--- src/rtl/qq_arb.sv ---
// Round-robin arbiter in front of a single-port priority queue: one transaction in flight at a time.
// Optional build macro QQ_ARB_STATS_EN adds saturating command/error counters.
package pq_pkg;
  localparam int unsigned KEY_W = 8;
  localparam int unsigned VAL_W = 8;

  typedef struct packed {
    logic [KEY_W-1:0] key;
    logic [VAL_W-1:0] val;
  } kv_t;

  localparam kv_t KV_EMPTY = '{key: {KEY_W{1'b1}}, val: {VAL_W{1'b0}}};
endpackage

module qq_arb
  import pq_pkg::*;
#(
  parameter int unsigned NREQ   = 4,
  parameter int unsigned RD_LAT = 2
) (
  input  logic              clk,
  input  logic              rst,
  input  logic [NREQ-1:0]   req_i,
  input  logic [2*NREQ-1:0] op_i,
  input  kv_t               kv_i [NREQ],
  output logic [NREQ-1:0]   gnt_o,
  output logic [NREQ-1:0]   rsp_vld_o,
  output logic              rsp_err_o,
  output kv_t               rsp_kv_o,
  output logic              q_enq_o,
  output logic              q_deq_o,
  output logic              q_repl_o,
  output kv_t               q_kv_o,
  input  kv_t               q_kv_i,
  input  logic              q_full_i,
  input  logic              q_empty_i,
  input  logic              q_rdy_i,
  output logic              busy_o
`ifdef QQ_ARB_STATS_EN
  ,
  output logic [15:0]       stat_enq_o,
  output logic [15:0]       stat_deq_o,
  output logic [15:0]       stat_repl_o,
  output logic [15:0]       stat_err_o
`endif
);

  localparam int unsigned NW = $clog2(NREQ);
  localparam int unsigned CW = 3;
  localparam int unsigned SW = 16;

  localparam logic [1:0] OP_ILL  = 2'b00;
  localparam logic [1:0] OP_ENQ  = 2'b01;
  localparam logic [1:0] OP_DEQ  = 2'b10;
  localparam logic [1:0] OP_REPL = 2'b11;

  typedef enum logic [1:0] {IDLE, ISSUE, WAIT, RESP} state_t;

  state_t          r_state;
  logic [NW-1:0]   r_last;
  logic [NW-1:0]   r_idx;
  logic [1:0]      r_op;
  logic            r_err;
  logic [CW-1:0]   r_cnt;

  logic [NW-1:0]   w_win;
  logic [NW-1:0]   w_k;
  logic            w_found;
  logic [1:0]      w_op;
  kv_t             w_kv;
  logic            w_err;
  logic [NREQ-1:0] w_win_oh;
  logic [NREQ-1:0] w_idx_oh;

  // Round-robin search starting just after the last-served requester
  always_comb begin
    w_found = 1'b0;
    w_win   = '0;
    w_k     = '0;
    for (int unsigned i = 1; i <= NREQ; i++) begin
      w_k = NW'((32'(r_last) + i) % NREQ);
      if (!w_found && req_i[w_k]) begin
        w_found = 1'b1;
        w_win   = w_k;
      end
    end
  end

  assign w_op     = op_i[{w_win, 1'b0} +: 2];
  assign w_kv     = kv_i[w_win];
  assign w_err    = (w_op == OP_ILL) | ((w_op == OP_ENQ) & q_full_i) | (w_op[1] & q_empty_i);
  assign w_win_oh = NREQ'(1) << w_win;
  assign w_idx_oh = NREQ'(1) << r_idx;

  // Queue status is judged at accept time so the command and the error verdict agree
  always_ff @(posedge clk or posedge rst) begin
    if (rst) begin
      r_state   <= IDLE;
      r_last    <= NW'(NREQ - 1);
      r_idx     <= '0;
      r_op      <= OP_ILL;
      r_err     <= 1'b0;
      r_cnt     <= '0;
      gnt_o     <= '0;
      rsp_vld_o <= '0;
      rsp_err_o <= 1'b0;
      rsp_kv_o  <= KV_EMPTY;
      q_enq_o   <= 1'b0;
      q_deq_o   <= 1'b0;
      q_repl_o  <= 1'b0;
      q_kv_o    <= KV_EMPTY;
      busy_o    <= 1'b0;
    end else begin
      gnt_o     <= '0;
      rsp_vld_o <= '0;
      q_enq_o   <= 1'b0;
      q_deq_o   <= 1'b0;
      q_repl_o  <= 1'b0;
      case (r_state)
        IDLE: begin
          if (w_found && q_rdy_i) begin
            r_idx   <= w_win;
            r_op    <= w_op;
            r_err   <= w_err;
            r_state <= ISSUE;
            busy_o  <= 1'b1;
            if (!w_err) begin
              gnt_o    <= w_win_oh;
              q_enq_o  <= (w_op == OP_ENQ);
              q_deq_o  <= (w_op == OP_DEQ);
              q_repl_o <= (w_op == OP_REPL);
              q_kv_o   <= (w_op == OP_DEQ) ? KV_EMPTY : w_kv;
            end
          end
        end
        ISSUE: begin
          if (r_err || (r_op == OP_ENQ)) begin
            r_state   <= RESP;
            rsp_vld_o <= w_idx_oh;
            rsp_err_o <= r_err;
            rsp_kv_o  <= KV_EMPTY;
          end else begin
            r_state <= WAIT;
            r_cnt   <= CW'(1);
          end
        end
        WAIT: begin
          if (r_cnt == CW'(RD_LAT)) begin
            r_state   <= RESP;
            rsp_vld_o <= w_idx_oh;
            rsp_err_o <= 1'b0;
            rsp_kv_o  <= q_kv_i;
          end else begin
            r_cnt <= r_cnt + CW'(1);
          end
        end
        RESP: begin
          r_last  <= r_idx;
          r_state <= IDLE;
          busy_o  <= 1'b0;
        end
        default: begin
          r_state <= IDLE;
          busy_o  <= 1'b0;
        end
      endcase
    end
  end

`ifdef QQ_ARB_STATS_EN
  // Counters stick at all-ones rather than wrapping
  always_ff @(posedge clk or posedge rst) begin
    if (rst) begin
      stat_enq_o  <= '0;
      stat_deq_o  <= '0;
      stat_repl_o <= '0;
      stat_err_o  <= '0;
    end else begin
      if (q_enq_o && (stat_enq_o != '1))
        stat_enq_o <= stat_enq_o + SW'(1);
      if (q_deq_o && (stat_deq_o != '1))
        stat_deq_o <= stat_deq_o + SW'(1);
      if (q_repl_o && (stat_repl_o != '1))
        stat_repl_o <= stat_repl_o + SW'(1);
      if ((|rsp_vld_o) && rsp_err_o && (stat_err_o != '1))
        stat_err_o <= stat_err_o + SW'(1);
    end
  end
`endif

endmodule

--- config.mk ---
export PLATFORM = ihp-sg13g2
export DESIGN_NAME = qq_arb
export DESIGN_NICKNAME = d
export VERILOG_FILES = /design/src/rtl/qq_arb.sv
export SDC_FILE = /design/constraint.sdc
export NUM_CORES = 1
export LEC_CHECK = 0
export ABC_CLOCK_PERIOD_IN_PS = 3100
export BUFFER_PORTS_ARGS = -buffer_cell sg13g2_buf_2
export CAP_MARGIN = 20
export CORE_MARGIN = 22
export CORE_UTILIZATION = 49
export CTS_BUF_LIST = sg13g2_buf_8
export DETAILED_ROUTE_END_ITERATION = 6
export PLACE_DENSITY = 0.8
export SLEW_MARGIN = 5
export SYNTH_ARGS = -nofsm -noshare
export SYNTH_HDL_FRONTEND = slang
export SYNTH_SLANG_ARGS = --single-unit
--- constraint.sdc ---
create_clock -name clk -period 3.1 [get_ports clk]
set_input_delay 0.775 -clock clk [delete_from_list [all_inputs] [get_ports clk]]
set_output_delay 0.775 -clock clk [all_outputs]
set_load 0.01 [all_outputs]
### After elaboration in Yosys (flattened, before gate mapping)

Cells that the tools add are included.

* output and inout bits: 45
* input bits: 97
* flip-flop bits (word level): 57
* logic and storage cells: 117

* bitwise operators: 6
* shift-type cells: 3
* magnitude comparators: 5
* add/sub/neg operators: 5
* equality and inequality tests: 13
* multiplexer cells: 50
* reductions and logical operators: 18

Operators with widths (number)
* 16-bit 2-to-1 mux: 5
* 16-bit binary-select mux with 2-bit select: 1
* 16-bit case mux with 2 select lines: 1
* 1-bit 2-to-1 mux: 21
* 4-bit 2-to-1 mux: 5
* 2-bit by 3-bit < comparator with 1-bit output (second input constant): 4
* 2-bit 2-to-1 mux: 6
* 2-bit != test (second input constant): 5
* 3-bit AND reduction: 3
* 1-bit binary-select mux with 2-bit select: 4
* 2-bit == test (second input constant): 4
* 2-bit case mux with 4 select lines: 1
* 4-bit case mux with 2 select lines: 1
* 8-bit by 4-bit variable part select with 2-bit output: 1
* 1-bit by 2-bit left shift with 4-bit output (first input constant): 2
* 2-bit by 1-bit == test with 1-bit output (second input constant): 3
* 3-bit 2-to-1 mux: 2
* 3-bit case mux with 2 select lines: 1
* 2-bit AND reduction: 3
* 2-bit by 1-bit adder with 2-bit output (second input constant): 2
* 2-bit adder (second input constant): 2
* 1-bit logical AND: 4
* 2-bit logical NOT: 2
* 1-bit case mux with 2 select lines: 2
* other kinds (10): 15

### Depth between registers and ports, before layout

Gate-level depths: netlist of the first run.

* depth after elaboration: 21
* depth in mapped cells: 9
* gate-level depth less buffers: 7

### Worst setup path before layout of the first run

OpenSTA, ideal clock, no wires.

* path kind: input -> register
* start point: input port req_i[0]
* end point: register q_kv_o[10] (netlist bit)
* path buffers: 2
* stages: 9
* data required time: 2973 ps
* path slack: 1120 ps
* arrival: 1854 ps
* library setup time: 127 ps
* cell sequence: nand2b_2 -> a21o_1 -> nand3_1 -> buf_4 -> mux4_1 -> or2_1 -> nand2b_2 -> buf_4 -> o21ai_1

* longest elaborated chain between the ends: 19
* elaborated cells on any way between the ends: 38
* classes of those cells: 2 x eq/ne; 1 x shift; 20 x mux; 6 x bitwise; 9 x reduce/logical

Ends and longest elaborated chain
* from (decl): line 23 `input logic [NREQ-1:0] req_i,`
* 1-bit binary-select mux with 2-bit select: line 82 `if (!w_found && req_i[w_k]) begin`
* 1-bit 2-to-1 mux (implied by the code): line 82
* 1-bit 2-to-1 mux: line 82
* 1-bit logical NOT: line 82
* 1-bit logical AND: line 82
* 1-bit 2-to-1 mux: line 82
* 1-bit logical NOT: line 82
* 1-bit logical AND: line 82
* (+2 left out)
* 1-bit logical AND: line 82
* 2-bit 2-to-1 mux: line 82
* 8-bit by 4-bit variable part select with 2-bit output: line 89 `assign w_op = op_i[{w_win, 1'b0} +: 2];`
* 2-bit by 1-bit == test with 1-bit output: line 91 `assign w_err = (w_op == OP_ILL) | ((w_op == OP_ENQ) & q_full_i) | (w_op[1] & q_empty_i);`
* 1-bit bitwise AND: line 91
* 1-bit OR (2 in series): line 91
* 1-bit inverter (no source line)
* 3-bit AND reduction (no source line)
* to (signal assigned): line 132 `q_kv_o <= (w_op == OP_DEQ) ? KV_EMPTY : w_kv;`
* to (decl): line 33 `output kv_t q_kv_o,`

Several ways; a longest one is shown, not always the timed one. The select of a mux whose other input is x is not followed.
A chain may end at the register's enable or synchronous reset.

### Worst setup path after layout of the first run

* start point: input port req_i[1]
* end point: register gnt_o[1]

* longest elaborated chain between the ends: 20
* elaborated cells on any way between the ends: 34
* classes of those cells: 1 x eq/ne; 2 x shift; 19 x mux; 4 x bitwise; 8 x reduce/logical

Ends and longest elaborated chain
* 1-bit binary-select mux with 2-bit select: line 82
* 1-bit 2-to-1 mux (implied by the code): line 82
* 1-bit 2-to-1 mux: line 82
* 1-bit logical NOT: line 82
* 1-bit logical AND: line 82
* 1-bit 2-to-1 mux: line 82
* 1-bit logical NOT: line 82
* 1-bit logical AND: line 82
* (+3 left out)
* 2-bit 2-to-1 mux: line 82
* 8-bit by 4-bit variable part select with 2-bit output: line 89
* 2-bit by 1-bit == test with 1-bit output: line 91
* 1-bit bitwise AND: line 91
* 1-bit OR (2 in series): line 91
* 4-bit 2-to-1 mux: line 127 `if (!w_err) begin`
* 4-bit 2-to-1 mux *: line 121 `if (w_found && q_rdy_i) begin`
* 4-bit 2-to-1 mux *: line 119 `case (r_state)`
* to (signal assigned): line 128 `gnt_o <= w_win_oh;`
* to (decl): line 26 `output logic [NREQ-1:0] gnt_o,`

Every way passes the cells marked *; elsewhere a longest branch is shown, timed or not. The select of a mux whose other input is x is not followed.

==> metrics.cfg, run 1 <==
[status]
run_status=finished, violations left
failed_checks=max-fanout violations

[clocking]
cts.htree.levels=4
post_cts.repair.setup_buffers=0
clock_latency_ns=0.22
clk_pin_slew_ns=0.03
gates_resized_cts_repair=0
ctsRootBufferMaster=sg13g2_buf_8
hold_buffers=0
tritoncts=built
cts_sinks=57
cts_buffer_depth=2
cts_inserted_buffers=17

[critical_path]
signal_arrival_time_at_the_worst_endpoint_ns=2.32
crit_type=primary input to flop
worstPathCellList=buf_2 -> nor2b_1 -> a21oi_1 -> o21ai_1 -> mux4_1 -> a22oi_1 -> buf_1 -> or2_1 -> nor3_1
required_ns=3.19
critPathMaxStageDelay_ns=0.40
critical-path-top-delay-family=compound AO/OA/AOI/OAI gates
worst_path_max_delay_cell=sg13g2_o21ai_1
crit_path_max_fanout=8
startpoint_type=primary input
worstPathBufferInverterCount=2
critPathCaptureType=flop

[timing]
maxClockFrequency_mhz=448
finalSetupViolations=0
fanout_violations=1
timing.final.crit_period_ns=2.23
finalClockSkew_ns=0.00329
worst_pin_slew_ns=0.483
hold_violations=0
finalCritPeriodShare_pct=72.1
fin_hold_ws_ns=0.279
finalMaxSlewViolations=0
unrepaired_setup_endpoints_after_global_routing=no
timing.max_slew.rel_slack_pct=80.7
setup_total_negative_slack_ns=0

[yosys]
synth_warnings=1
ys_seq_area_share_pct=52.4
synth_area_um2=5330
synth.distinct_cells=24
synth_top_cell_by_area=sg13g2_dfrbpq_1
ys_seq_elements=57
area_fraction_of_the_dominant_cell_type_after_synthesis_pct=52.4
synth_most_common_cell=sg13g2_dfrbpq_1
synth_flop_cell=sg13g2_dfrbpq_1
post_syn_nets=386
post_synth.cell_area_avg_um2=18.4
synth.area.top_cells=sg13g2_dfrbpq_1 52%, sg13g2_mux4_1 14%, sg13g2_o21ai_1 7.7%
synth.top_cells.by_count=57 x sg13g2_dfrbpq_1, 45 x sg13g2_o21ai_1, 40 x sg13g2_inv_1
synthesis.instances=289

[die]
floorplan.initialDensity_pct=50.1
floorplan.rows=27
die_w_um=148
num_tap_cells=0
pin_count=142
design.die.area_um2=22000
dieHeight_um=148
core_region_area_um2=10600

[finish]
fillCellCount=526
n_antenna_cell=0
drive_gt1_share_pct=34.6
fin_nets=555
synthToLayoutAreaGrowth_pct=33.1

[worst_hold_path]
holdCritPathClass=flop to flop

[grt]
globalRouteOverflowTotal=0
first_global_vias=2843
grt_max_degree=17
antenna_found_initial=0
grt_first_pass_wirelength_um=19000
groute.usage.overall_pct=8.06

[pwr]
power_density_over_the_cells_nw_per_um2=442
power.ir.vdd_worst_mv=4.40
p_leak_nw=270
post-layout-total-power_mw=3.13

[route]
avgRoutedWirePerCell_um=27.5
post_drt_via_cell_ratio=5.71
detailroute.via_count=2644
antenna_violating_nets_post_route=0
route.detailed.drc=0
postRouteWirelength_um=12700
drt-pass1-iter-count=4
drt_iter0_markers=137

[placed_design]
dp.final_hpwl_um=10600
port_buffers=141
gp_routability_congestion=0.639

[run]
max_cap_violations=0

layer usage:
metal,track usage [%],routed length (µm),up-vias
Metal5,0,1,-
Metal3,14.2,6460,51
Metal2,18.5,6090,1202
Metal1,-,-,1389
Metal4,0,179,2
final timing paths:
path,from,to,slack (ns),cells after the start
max,req_i[1],gnt_o[1],0.87,9
min,rsp_kv_o[6],rsp_kv_o[6],0.28,2
max reg2reg,r_last[1],gnt_o[1],1.23,8
min reg2reg,rsp_kv_o[6],rsp_kv_o[6],0.28,2
max in group asynchronous,rst,r_cnt[0],1.60,5
min in group asynchronous,rst,q_kv_o[4],0.99,3
placed cells by master (no fill, tap or decap), drive strengths merged:
master / n
a22oi: 3
nand2: 28
nand3: 2
nor4: 1
dfrbpq: 57
inv: 47
nand2b: 10
and2: 2
nor2: 11
nor2b: 5
o21ai: 45
or2: 4
mux2: 4
a21oi: 6
buf: 187
nand3b: 2
mux4: 19
a21o: 9
and3: 1
nor3: 18
a221oi: 2
worst min-delay path: stages (launching register included):
cell and delay (ns):
sg13g2_dfrbpq_1 0.17, sg13g2_nand2_1 0.04, sg13g2_o21ai_1 0.04
cells by family after synthesis:
group,after synthesis,synth area share [%]
simple gates,84,13.4
mux,23,15.0
compound gates,65,12.0
buf+inv,60,7.19
flops,57,52.4
registers in the layout, indices dropped and copies added (netlist names):
signal     flops
q_kv_o        16
rsp_kv_o      16
gnt_o          4
rsp_vld_o      4
r_cnt          3
r_idx          2
r_last         2
r_op           2
r_state        2
busy_o         1
q_deq_o        1
q_enq_o        1
q_repl_o       1
r_err          1
rsp_err_o      1
per-stage QoR:
step                      worst slack, ns  cells  utilization (%)  area [µm²]
after floorplan                      1.12    289                -        5330
after global placement              0.749    439             62.6        6650
after detailed placement            0.664    439             62.6        6650
after CTS                           0.890    463             66.7        7090
after global routing                0.754    463             66.7        7090
final                               0.866    463             66.7        7090
where the power goes:
part / internal (mW) / switching (mW)
combinational: 0.511 / 0.488
clock: 0.404 / 0.216
sequential: 1.40 / 0.114
layout make-up:
| class | count | area (µm²) | area share (%) |
|---|---|---|---|
| clock buffer | 17 | 401 | 5.66 |
| clock inverter | 7 | 38.1 | 0.537 |
| inverter | 40 | 218 | 3.07 |
| multi-input combinational | 172 | 2150 | 30.3 |
| sequential | 57 | 2790 | 39.4 |
| timing repair buffer | 170 | 1490 | 21.0 |
Power figures use the tool's default switching activity.
==> run 2: changes to the inputs <==
ABC_AREA = 1   (was default)
ABC_CLOCK_PERIOD_IN_PS = 2300   (was 3100)
PLACE_DENSITY = 0.79   (was 0.8)
clock period = 2.3 ns   (was 3.1 ns; I/O delays follow)
==> metrics.cfg, run 2 <==
[status]
run_status=finished, violations left  ; unchanged
failed_checks=max-fanout violations  ; unchanged

[yosys]
synth.area.top_cells=sg13g2_dfrbpq_1 50%, sg13g2_nand2_1 11%, sg13g2_a22oi_1 5.6%  ; was sg13g2_dfrbpq_1 52%, sg13g2_mux4_1 14%, sg13g2_o21ai_1 7.7%
synthesis.instances=399  ; was 289
synth_flop_cell=sg13g2_dfrbpq_1  ; unchanged
post_synth.cell_area_avg_um2=14.1  ; was 18.4 µm²
synth-compound-area-share_pct=11.3  ; was 12.0%
muxShareOfSynthArea_pct=0.323  ; was 15.0%
synth_comb_area_leader=simple AND/OR/NAND/NOR gates  ; was multiplexers
ys_seq_elements=57  ; unchanged
synth_area_um2=5620  ; was 5330 µm²
synth.top_cells.by_count=89 x sg13g2_nand2_1, 57 x sg13g2_dfrbpq_1, 56 x sg13g2_inv_1  ; was 57 x sg13g2_dfrbpq_1, 45 x sg13g2_o21ai_1, 40 x sg13g2_inv_1
synth_most_common_cell=sg13g2_nand2_1  ; was sg13g2_dfrbpq_1
synth_warnings=1  ; unchanged
xor_and_xnor_area_share_after_synthesis_pct=0.517  ; was 0%
ys_seq_area_share_pct=49.7  ; was 52.4%
yosys.area_share.simple_pct=30.0  ; was 13.4%
synth.distinct_cells=26  ; was 24
synth_top_cell_by_area=sg13g2_dfrbpq_1  ; unchanged
post_syn_nets=496  ; was 386
area_fraction_of_the_dominant_cell_type_after_synthesis_pct=49.7  ; was 52.4%

[critical_path]
signal_arrival_time_at_the_worst_endpoint_ns=2.14  ; was 2.32 ns
beginning_of_the_critical_path=r_last[0]  ; was req_i[1]
worstReg2RegStart=r_last[0]  ; was r_last[1]
timing.reg2reg.worst_path_depth=17  ; was 8
crit_path_max_fanout=8  ; unchanged
critPathCaptureType=flop  ; unchanged
required_ns=2.40  ; was 3.19 ns
crit_type=flop to flop  ; was primary input to flop
startpoint_type=flop  ; was primary input

[clocking]
clk_pin_slew_ns=0.03  ; about the same
hold_buffers=0  ; unchanged
cts_sinks=57  ; unchanged
post_cts.repair.setup_buffers=0  ; unchanged
clock_latency_ns=0.22  ; about the same
cts.htree.levels=4  ; unchanged
cts_inserted_buffers=17  ; unchanged
cts_buffer_depth=2  ; unchanged
ctsRootBufferMaster=sg13g2_buf_8  ; unchanged
tritoncts=built  ; unchanged

[timing]
finalClockSkew_ns=0.00345  ; was 0.00329 ns
setup_total_negative_slack_ns=0  ; unchanged
worst_pin_slew_ns=0.222  ; was 0.483 ns
fin_hold_ws_ns=0.292  ; was 0.279 ns
maxClockFrequency_mhz=492
finalMaxSlewViolations=0  ; unchanged
timing.final.crit_period_ns=2.03
fanout_violations=1  ; unchanged
unrepaired_setup_endpoints_after_global_routing=no  ; unchanged
finalSetupViolations=0  ; unchanged
hold_violations=0  ; unchanged
finalCritPeriodShare_pct=88.4
timing.max_slew.rel_slack_pct=91.1  ; was 80.7%

[die]
design.die.area_um2=22800  ; was 22000 µm²
num_tap_cells=0  ; unchanged
die_w_um=151  ; was 148 µm
pin_count=142  ; unchanged
floorplan.initialDensity_pct=49.8  ; was 50.1%
floorplan.rows=28  ; was 27
dieHeight_um=151  ; was 148 µm
core_region_area_um2=11300  ; was 10600 µm²

[route]
drt_iter0_markers=127  ; was 137
detailroute.via_count=3215  ; was 2644
drt-pass1-iter-count=4  ; unchanged
antenna_violating_nets_post_route=0  ; unchanged
post_drt_via_cell_ratio=5.47  ; was 5.71
postRouteWirelength_um=14200  ; was 12700 µm
route.detailed.drc=0  ; unchanged
avgRoutedWirePerCell_um=24.1  ; was 27.5 µm

[worst_hold_path]
hold_path_startpoint=rsp_err_o  ; was rsp_kv_o[6]
timing.hold.worst_path_depth=2  ; unchanged
holdCritPathClass=flop to flop  ; unchanged

[pwr]
post-layout-total-power_mw=4.90  ; was 3.13 mW
p_leak_nw=282  ; was 270 nW
power.ir.vdd_worst_mv=18.1  ; was 4.40 mV
power_density_over_the_cells_nw_per_um2=656  ; was 442 nW/µm²

[grt]
first_global_vias=3299  ; was 2843
globalRouteOverflowTotal=0  ; unchanged
groute.usage.overall_pct=8.77  ; was 8.06%
grt_max_degree=17  ; unchanged
antenna_found_initial=0  ; unchanged
grt_first_pass_wirelength_um=21700  ; was 19000 µm

[placed_design]
dp.final_hpwl_um=11700  ; was 10600 µm
gp_routability_congestion=0.635  ; was 0.639
port_buffers=141  ; unchanged
dpl-instance-area_um2=7040  ; was 6650 µm²

[finish]
layout.cells.most_common_list=144 x sg13g2_buf_2, 89 x sg13g2_nand2_1, 63 x sg13g2_inv_1, 57 x sg13g2_dfrbpq_1, 36 x sg13g2_buf_1  ; was 141 x sg13g2_buf_2, 57 x sg13g2_dfrbpq_1, 47 x sg13g2_inv_1, 45 x sg13g2_o21ai_1, 29 x sg13g2_buf_1
n_antenna_cell=0  ; unchanged
layout.cells.most_common=sg13g2_buf_2  ; unchanged
drive_gt1_share_pct=29.9  ; was 34.6%
fin_nets=680  ; was 555
synthToLayoutAreaGrowth_pct=33.1  ; about the same
reg_top3=q_kv_o: 16 flops, rsp_kv_o: 16 flops  ; unchanged
fin_area_um2=7480  ; was 7090 µm²

[run]
max_cap_violations=0  ; unchanged

[run 2: cell types whose count changed in the layout (fill, tap and decap cells not counted), sizes merged, moves of 9 or more]
| cell | delta |
|---|---|
| nor2 | +28 |
| nand2 | +70 |
| nor3 | -10 |
| inv | +17 |
| mux4 | -19 |
| a22oi | +26 |
| nand3 | +32 |
| buf | +10 |
| nand2b | -9 |
| o21ai | -20 |
[run 2: cell families (layout without fill, tap and decap cells)]
group,count (synthesis),after routing
compound gates,63,63
xor+xnor,2,2
buf+inv,72,261
flops,57,57
mux,1,1
simple gates,204,204
[run 2: worst max-delay path: stages (launching register included)]
cell and delay [ns]:
sg13g2_dfrbpq_1 0.25, sg13g2_buf_1 0.18, sg13g2_nand2_1 0.07, sg13g2_nand2_1 0.07, sg13g2_nand2_2 0.06, sg13g2_nand2_2 0.05
sg13g2_nor2_1 0.04, sg13g2_nand2_1 0.05, sg13g2_nand3_1 0.20, sg13g2_nand2_1 0.12, sg13g2_nor2b_1 0.06, sg13g2_nor2_1 0.08
sg13g2_nand2_1 0.11, sg13g2_nand3_1 0.08, sg13g2_buf_1 0.16, sg13g2_buf_2 0.17, sg13g2_nand3_1 0.10, sg13g2_nand2_1 0.05
[run 2: worst paths after layout]
| path | endpoint | slack (ns) |
|---|---|---|
| setup / recovery | q_kv_o[10] | 0.27 |
| hold / removal | rsp_err_o | 0.29 |
| setup reg to reg | q_kv_o[10] | 0.27 |
| hold reg to reg | rsp_err_o | 0.29 |
| max in group asynchronous | r_idx[1] | 1.15 |
| min in group asynchronous | q_enq_o | 0.62 |
[run 2: cell type report]
cell class / instances / area [µm²]
clock buffer: 17 / 401
clock inverter: 7 / 38.1
fill: 600 / 3800
inverter: 57 / 312
multi-input combinational: 270 / 2370
sequential: 57 / 2790
timing repair buffer: 180 / 1570
[run 2: repair_timing]
action | 4_1_cts | 5_1_grt
gates resized for setup | 0 | 1
setup endpoints to repair | 0 | 5
endpoints found under the hold margin | 0 | 0
[run 2: per-stage QoR]
step | setup WS, ns | cells | utilization, %
floorplan | 0.381 | 399 | -
global route | 0.0347 | 588 | 66.3
detailed placement | 0.0654 | 564 | 62.4
CTS | 0.213 | 588 | 66.3
global placement | 0.137 | 564 | 62.4
finish | 0.266 | 588 | 66.3
[run 2: per-layer routing]
metal | track usage (%) | up-vias | wire, µm
Metal1 | - | 1714 | -
Metal2 | 21.1 | 1423 | 6820
Metal3 | 14.6 | 78 | 6910
Metal4 | 0.188 | 0 | 429
Metal5 | 0 | - | 0
[run 2: power by group]
| group | switching [mW] | internal (mW) |
|---|---|---|
| combinational | 1.33 | 0.830 |
| sequential | 0.118 | 1.80 |
| clock | 0.286 | 0.545 |
| total | 1.73 | 3.17 |
==> run 3: changes to the inputs <==
CAP_MARGIN = 0   (was 20)
CTS_BUF_LIST = sg13g2_buf_4 sg13g2_buf_8   (was sg13g2_buf_8)
PLACE_DENSITY = default   (was 0.79)
PLACE_DENSITY_LB_ADDON = 0.25   (was default)
==> metrics.cfg, run 3 (synthesis gave the netlist of run 2 again) <==
[status]
run_status=finished, violations left  ; unchanged
failed_checks=max-fanout violations  ; unchanged

[finish]
layout.cells.non_filler=583  ; was 588
layout.cells.most_common=sg13g2_buf_2  ; unchanged
reg_top3=q_kv_o: 16 flops, rsp_kv_o: 16 flops  ; unchanged
synthToLayoutAreaGrowth_pct=32.6  ; was 33.1%
layout.cells.most_common_list=145 x sg13g2_buf_2, 89 x sg13g2_nand2_1, 63 x sg13g2_inv_1, 57 x sg13g2_dfrbpq_1, 35 x sg13g2_nor2_1  ; was 144 x sg13g2_buf_2, 89 x sg13g2_nand2_1, 63 x sg13g2_inv_1, 57 x sg13g2_dfrbpq_1, 36 x sg13g2_buf_1
n_antenna_cell=0  ; unchanged
fillCellCount=604  ; was 600
drive_gt1_share_pct=30.5  ; was 29.9%
fin_nets=675  ; was 680

[route]
postRouteWirelength_um=13900  ; was 14200 µm
detailroute.via_count=3109  ; was 3215
route.detailed.drc=0  ; unchanged
post_drt_via_cell_ratio=5.33  ; was 5.47
avgRoutedWirePerCell_um=23.8  ; was 24.1 µm
drt_iter0_markers=104  ; was 127
drt-pass1-iter-count=4  ; unchanged
antenna_violating_nets_post_route=0  ; unchanged

[timing]
timing.final.crit_period_ns=2.01  ; was 2.03 ns
setup_total_negative_slack_ns=0  ; unchanged
worst_pin_slew_ns=0.261  ; was 0.222 ns
fanout_violations=1  ; unchanged
finalWorstSetupSlack_ns=0.286  ; was 0.266 ns
finalCritPeriodShare_pct=87.6  ; was 88.4%
hold_violations=0  ; unchanged
finalSetupViolations=0  ; unchanged
maxClockFrequency_mhz=497  ; was 492 MHz
finalMaxSlewViolations=0  ; unchanged
fin_hold_ws_ns=0.297  ; was 0.292 ns
finalClockSkew_ns=0.00418  ; was 0.00345 ns
timing.max_slew.rel_slack_pct=89.6  ; was 91.1%
unrepaired_setup_endpoints_after_global_routing=no  ; unchanged

[clocking]
gates_resized_cts_repair=0  ; unchanged
ctsRootBufferMaster=sg13g2_buf_4  ; was sg13g2_buf_8
post_cts.repair.setup_buffers=0  ; unchanged
tritoncts=built  ; unchanged
cts_inserted_buffers=17  ; unchanged
clk_pin_slew_ns=0.03  ; about the same
cts_sinks=57  ; unchanged
cts.htree.levels=4  ; unchanged
hold_buffers=0  ; unchanged
cts_buffer_depth=2  ; unchanged
clock_latency_ns=0.32  ; was 0.22 ns

[pwr]
p_clk_share_pct=16.6  ; was 16.9%
share_seq_of_total_power_pct=39.1  ; about the same
cell_internal_pwr_mw=3.18  ; was 3.17 mW
net_switching_power_of_the_design_mw=1.73  ; about the same
comb_power_share_pct=44.3  ; was 44.0%
power.ir.vdd_worst_mv=14.3  ; was 18.1 mV
p_leak_nw=279  ; was 282 nW
switching_share_pct=35.2  ; was 35.3%
power_density_over_the_cells_nw_per_um2=659  ; was 656 nW/µm²

[critical_path]
critical-path-top-cell-by-count=sg13g2_nand2_1  ; unchanged
startpoint_type=flop  ; unchanged
crit_type=flop to flop  ; unchanged
critPathMaxStageDelay_ns=0.26  ; was 0.25 ns
required_ns=2.50  ; was 2.40 ns
signal_arrival_time_at_the_worst_endpoint_ns=2.21  ; was 2.14 ns
worst_path_max_delay_cell=sg13g2_dfrbpq_1  ; unchanged
worstPathCellList=buf_1 -> xor2_1 -> nand2_1 -> nand3_1 -> nor2_1 -> inv_1 -> nand2_2 -> buf_1 -> nand3_1 -> nand2_1 -> nor2_1 -> nand2_1 -> inv_1 -> buf_1 -> nor2_1 -> nand2_1 -> nand2_1  ; was buf_1 -> nand2_1 -> nand2_1 -> nand2_2 -> nand2_2 -> nor2_1 -> nand2_1 -> nand3_1 -> nand2_1 -> nor2b_1 -> nor2_1 -> nand2_1 -> nand3_1 -> buf_1 -> buf_2 -> nand3_1 -> nand2_1
crit_path_max_fanout=8  ; unchanged
critPathCaptureType=flop  ; unchanged

[worst_hold_path]
holdCritPathClass=flop to flop  ; unchanged

[grt]
grt_first_pass_wirelength_um=21300  ; was 21700 µm
groute.usage.overall_pct=8.54  ; was 8.77%
use_metal3_pct=15.1  ; was 14.6%
grt_max_degree=17  ; unchanged
grt.busiest_layer=Metal2  ; unchanged
antenna_found_initial=0  ; unchanged
groute.layer.metal2.usage_pct=19.6  ; was 21.1%
globalRouteOverflowTotal=0  ; unchanged
grtUsagemetal4_pct=0  ; was 0.188%
first_global_vias=3376  ; was 3299

[die]
design.die.area_um2=22800  ; unchanged
num_tap_cells=0  ; unchanged
dieHeight_um=151  ; unchanged
floorplan.initialDensity_pct=49.8  ; unchanged
die_w_um=151  ; unchanged
core_region_area_um2=11300  ; unchanged
pin_count=142  ; unchanged
floorplan.rows=28  ; unchanged

[placed_design]
placed_cells_incl_taps=559  ; was 564
dp.final_hpwl_um=11600  ; was 11700 µm
pre_cts_slack_ns=0.0519  ; was 0.0654 ns
port_buffers=141  ; unchanged
gp_routability_congestion=0.629  ; was 0.635

[run]
max_cap_violations=0  ; unchanged

[run 3: final timing paths]
path	depth (start not counted)	to	startpoint	slack (ns)
setup / recovery	17	q_kv_o[8]	r_last[0]	0.29
hold reg to reg	2	rsp_err_o	rsp_err_o	0.30
setup reg to reg	17	q_kv_o[8]	r_last[0]	0.29
hold / removal	2	rsp_err_o	rsp_err_o	0.30
min in group asynchronous	2	q_kv_o[11]	rst	0.62
max in group asynchronous	4	r_cnt[2]	rst	1.17
[run 3: layout make-up]
cell class                 count  area [µm²]  share of cell area, %
sequential                    57        2790                   37.5
multi-input combinational    270        2370                   31.8
timing repair buffer         175        1550                   20.8
clock buffer                  17         392                   5.26
inverter                      57         312                   4.19
clock inverter                 7        38.1                  0.511
[run 3: metrics by stage]
stage | area, µm² | power [mW] | utilization [%]
floorplan | 5620 | 3.40 | -
global placement | 7020 | 4.05 | 62.3
detailed placement | 7020 | 4.10 | 62.3
CTS | 7450 | 4.93 | 66.1
global route | 7450 | 5.28 | 66.1
finish | 7450 | 4.91 | 66.1
[run 3: routing by layer]
layer | vias up | wire, µm
Metal3 | 51 | 7040
Metal2 | 1351 | 6550
Metal5 | - | 0
Metal1 | 1707 | -
Metal4 | 0 | 256
[run 3: power by group through the flow]
stage	Sequential, mW	Clock [mW]	Combinational, mW
6_report	1.92	0.817	2.18
5_1_grt	1.95	0.877	2.46
4_1_cts	1.92	0.832	2.17
3_5_place_dp	1.93	0	2.17
3_3_place_gp	1.93	0	2.12
2_1_floorplan	1.93	0	1.47
[run 3: worst max-delay path: cells and delay by family, from the launching register on]
| kind | cells | cell delay (ns) |
|---|---|---|
| buffers and inverters | 5 | 0.59 |
| AND/OR/NAND/NOR | 11 | 0.88 |
| flip-flops | 1 | 0.26 |
| XOR/XNOR | 1 | 0.15 |
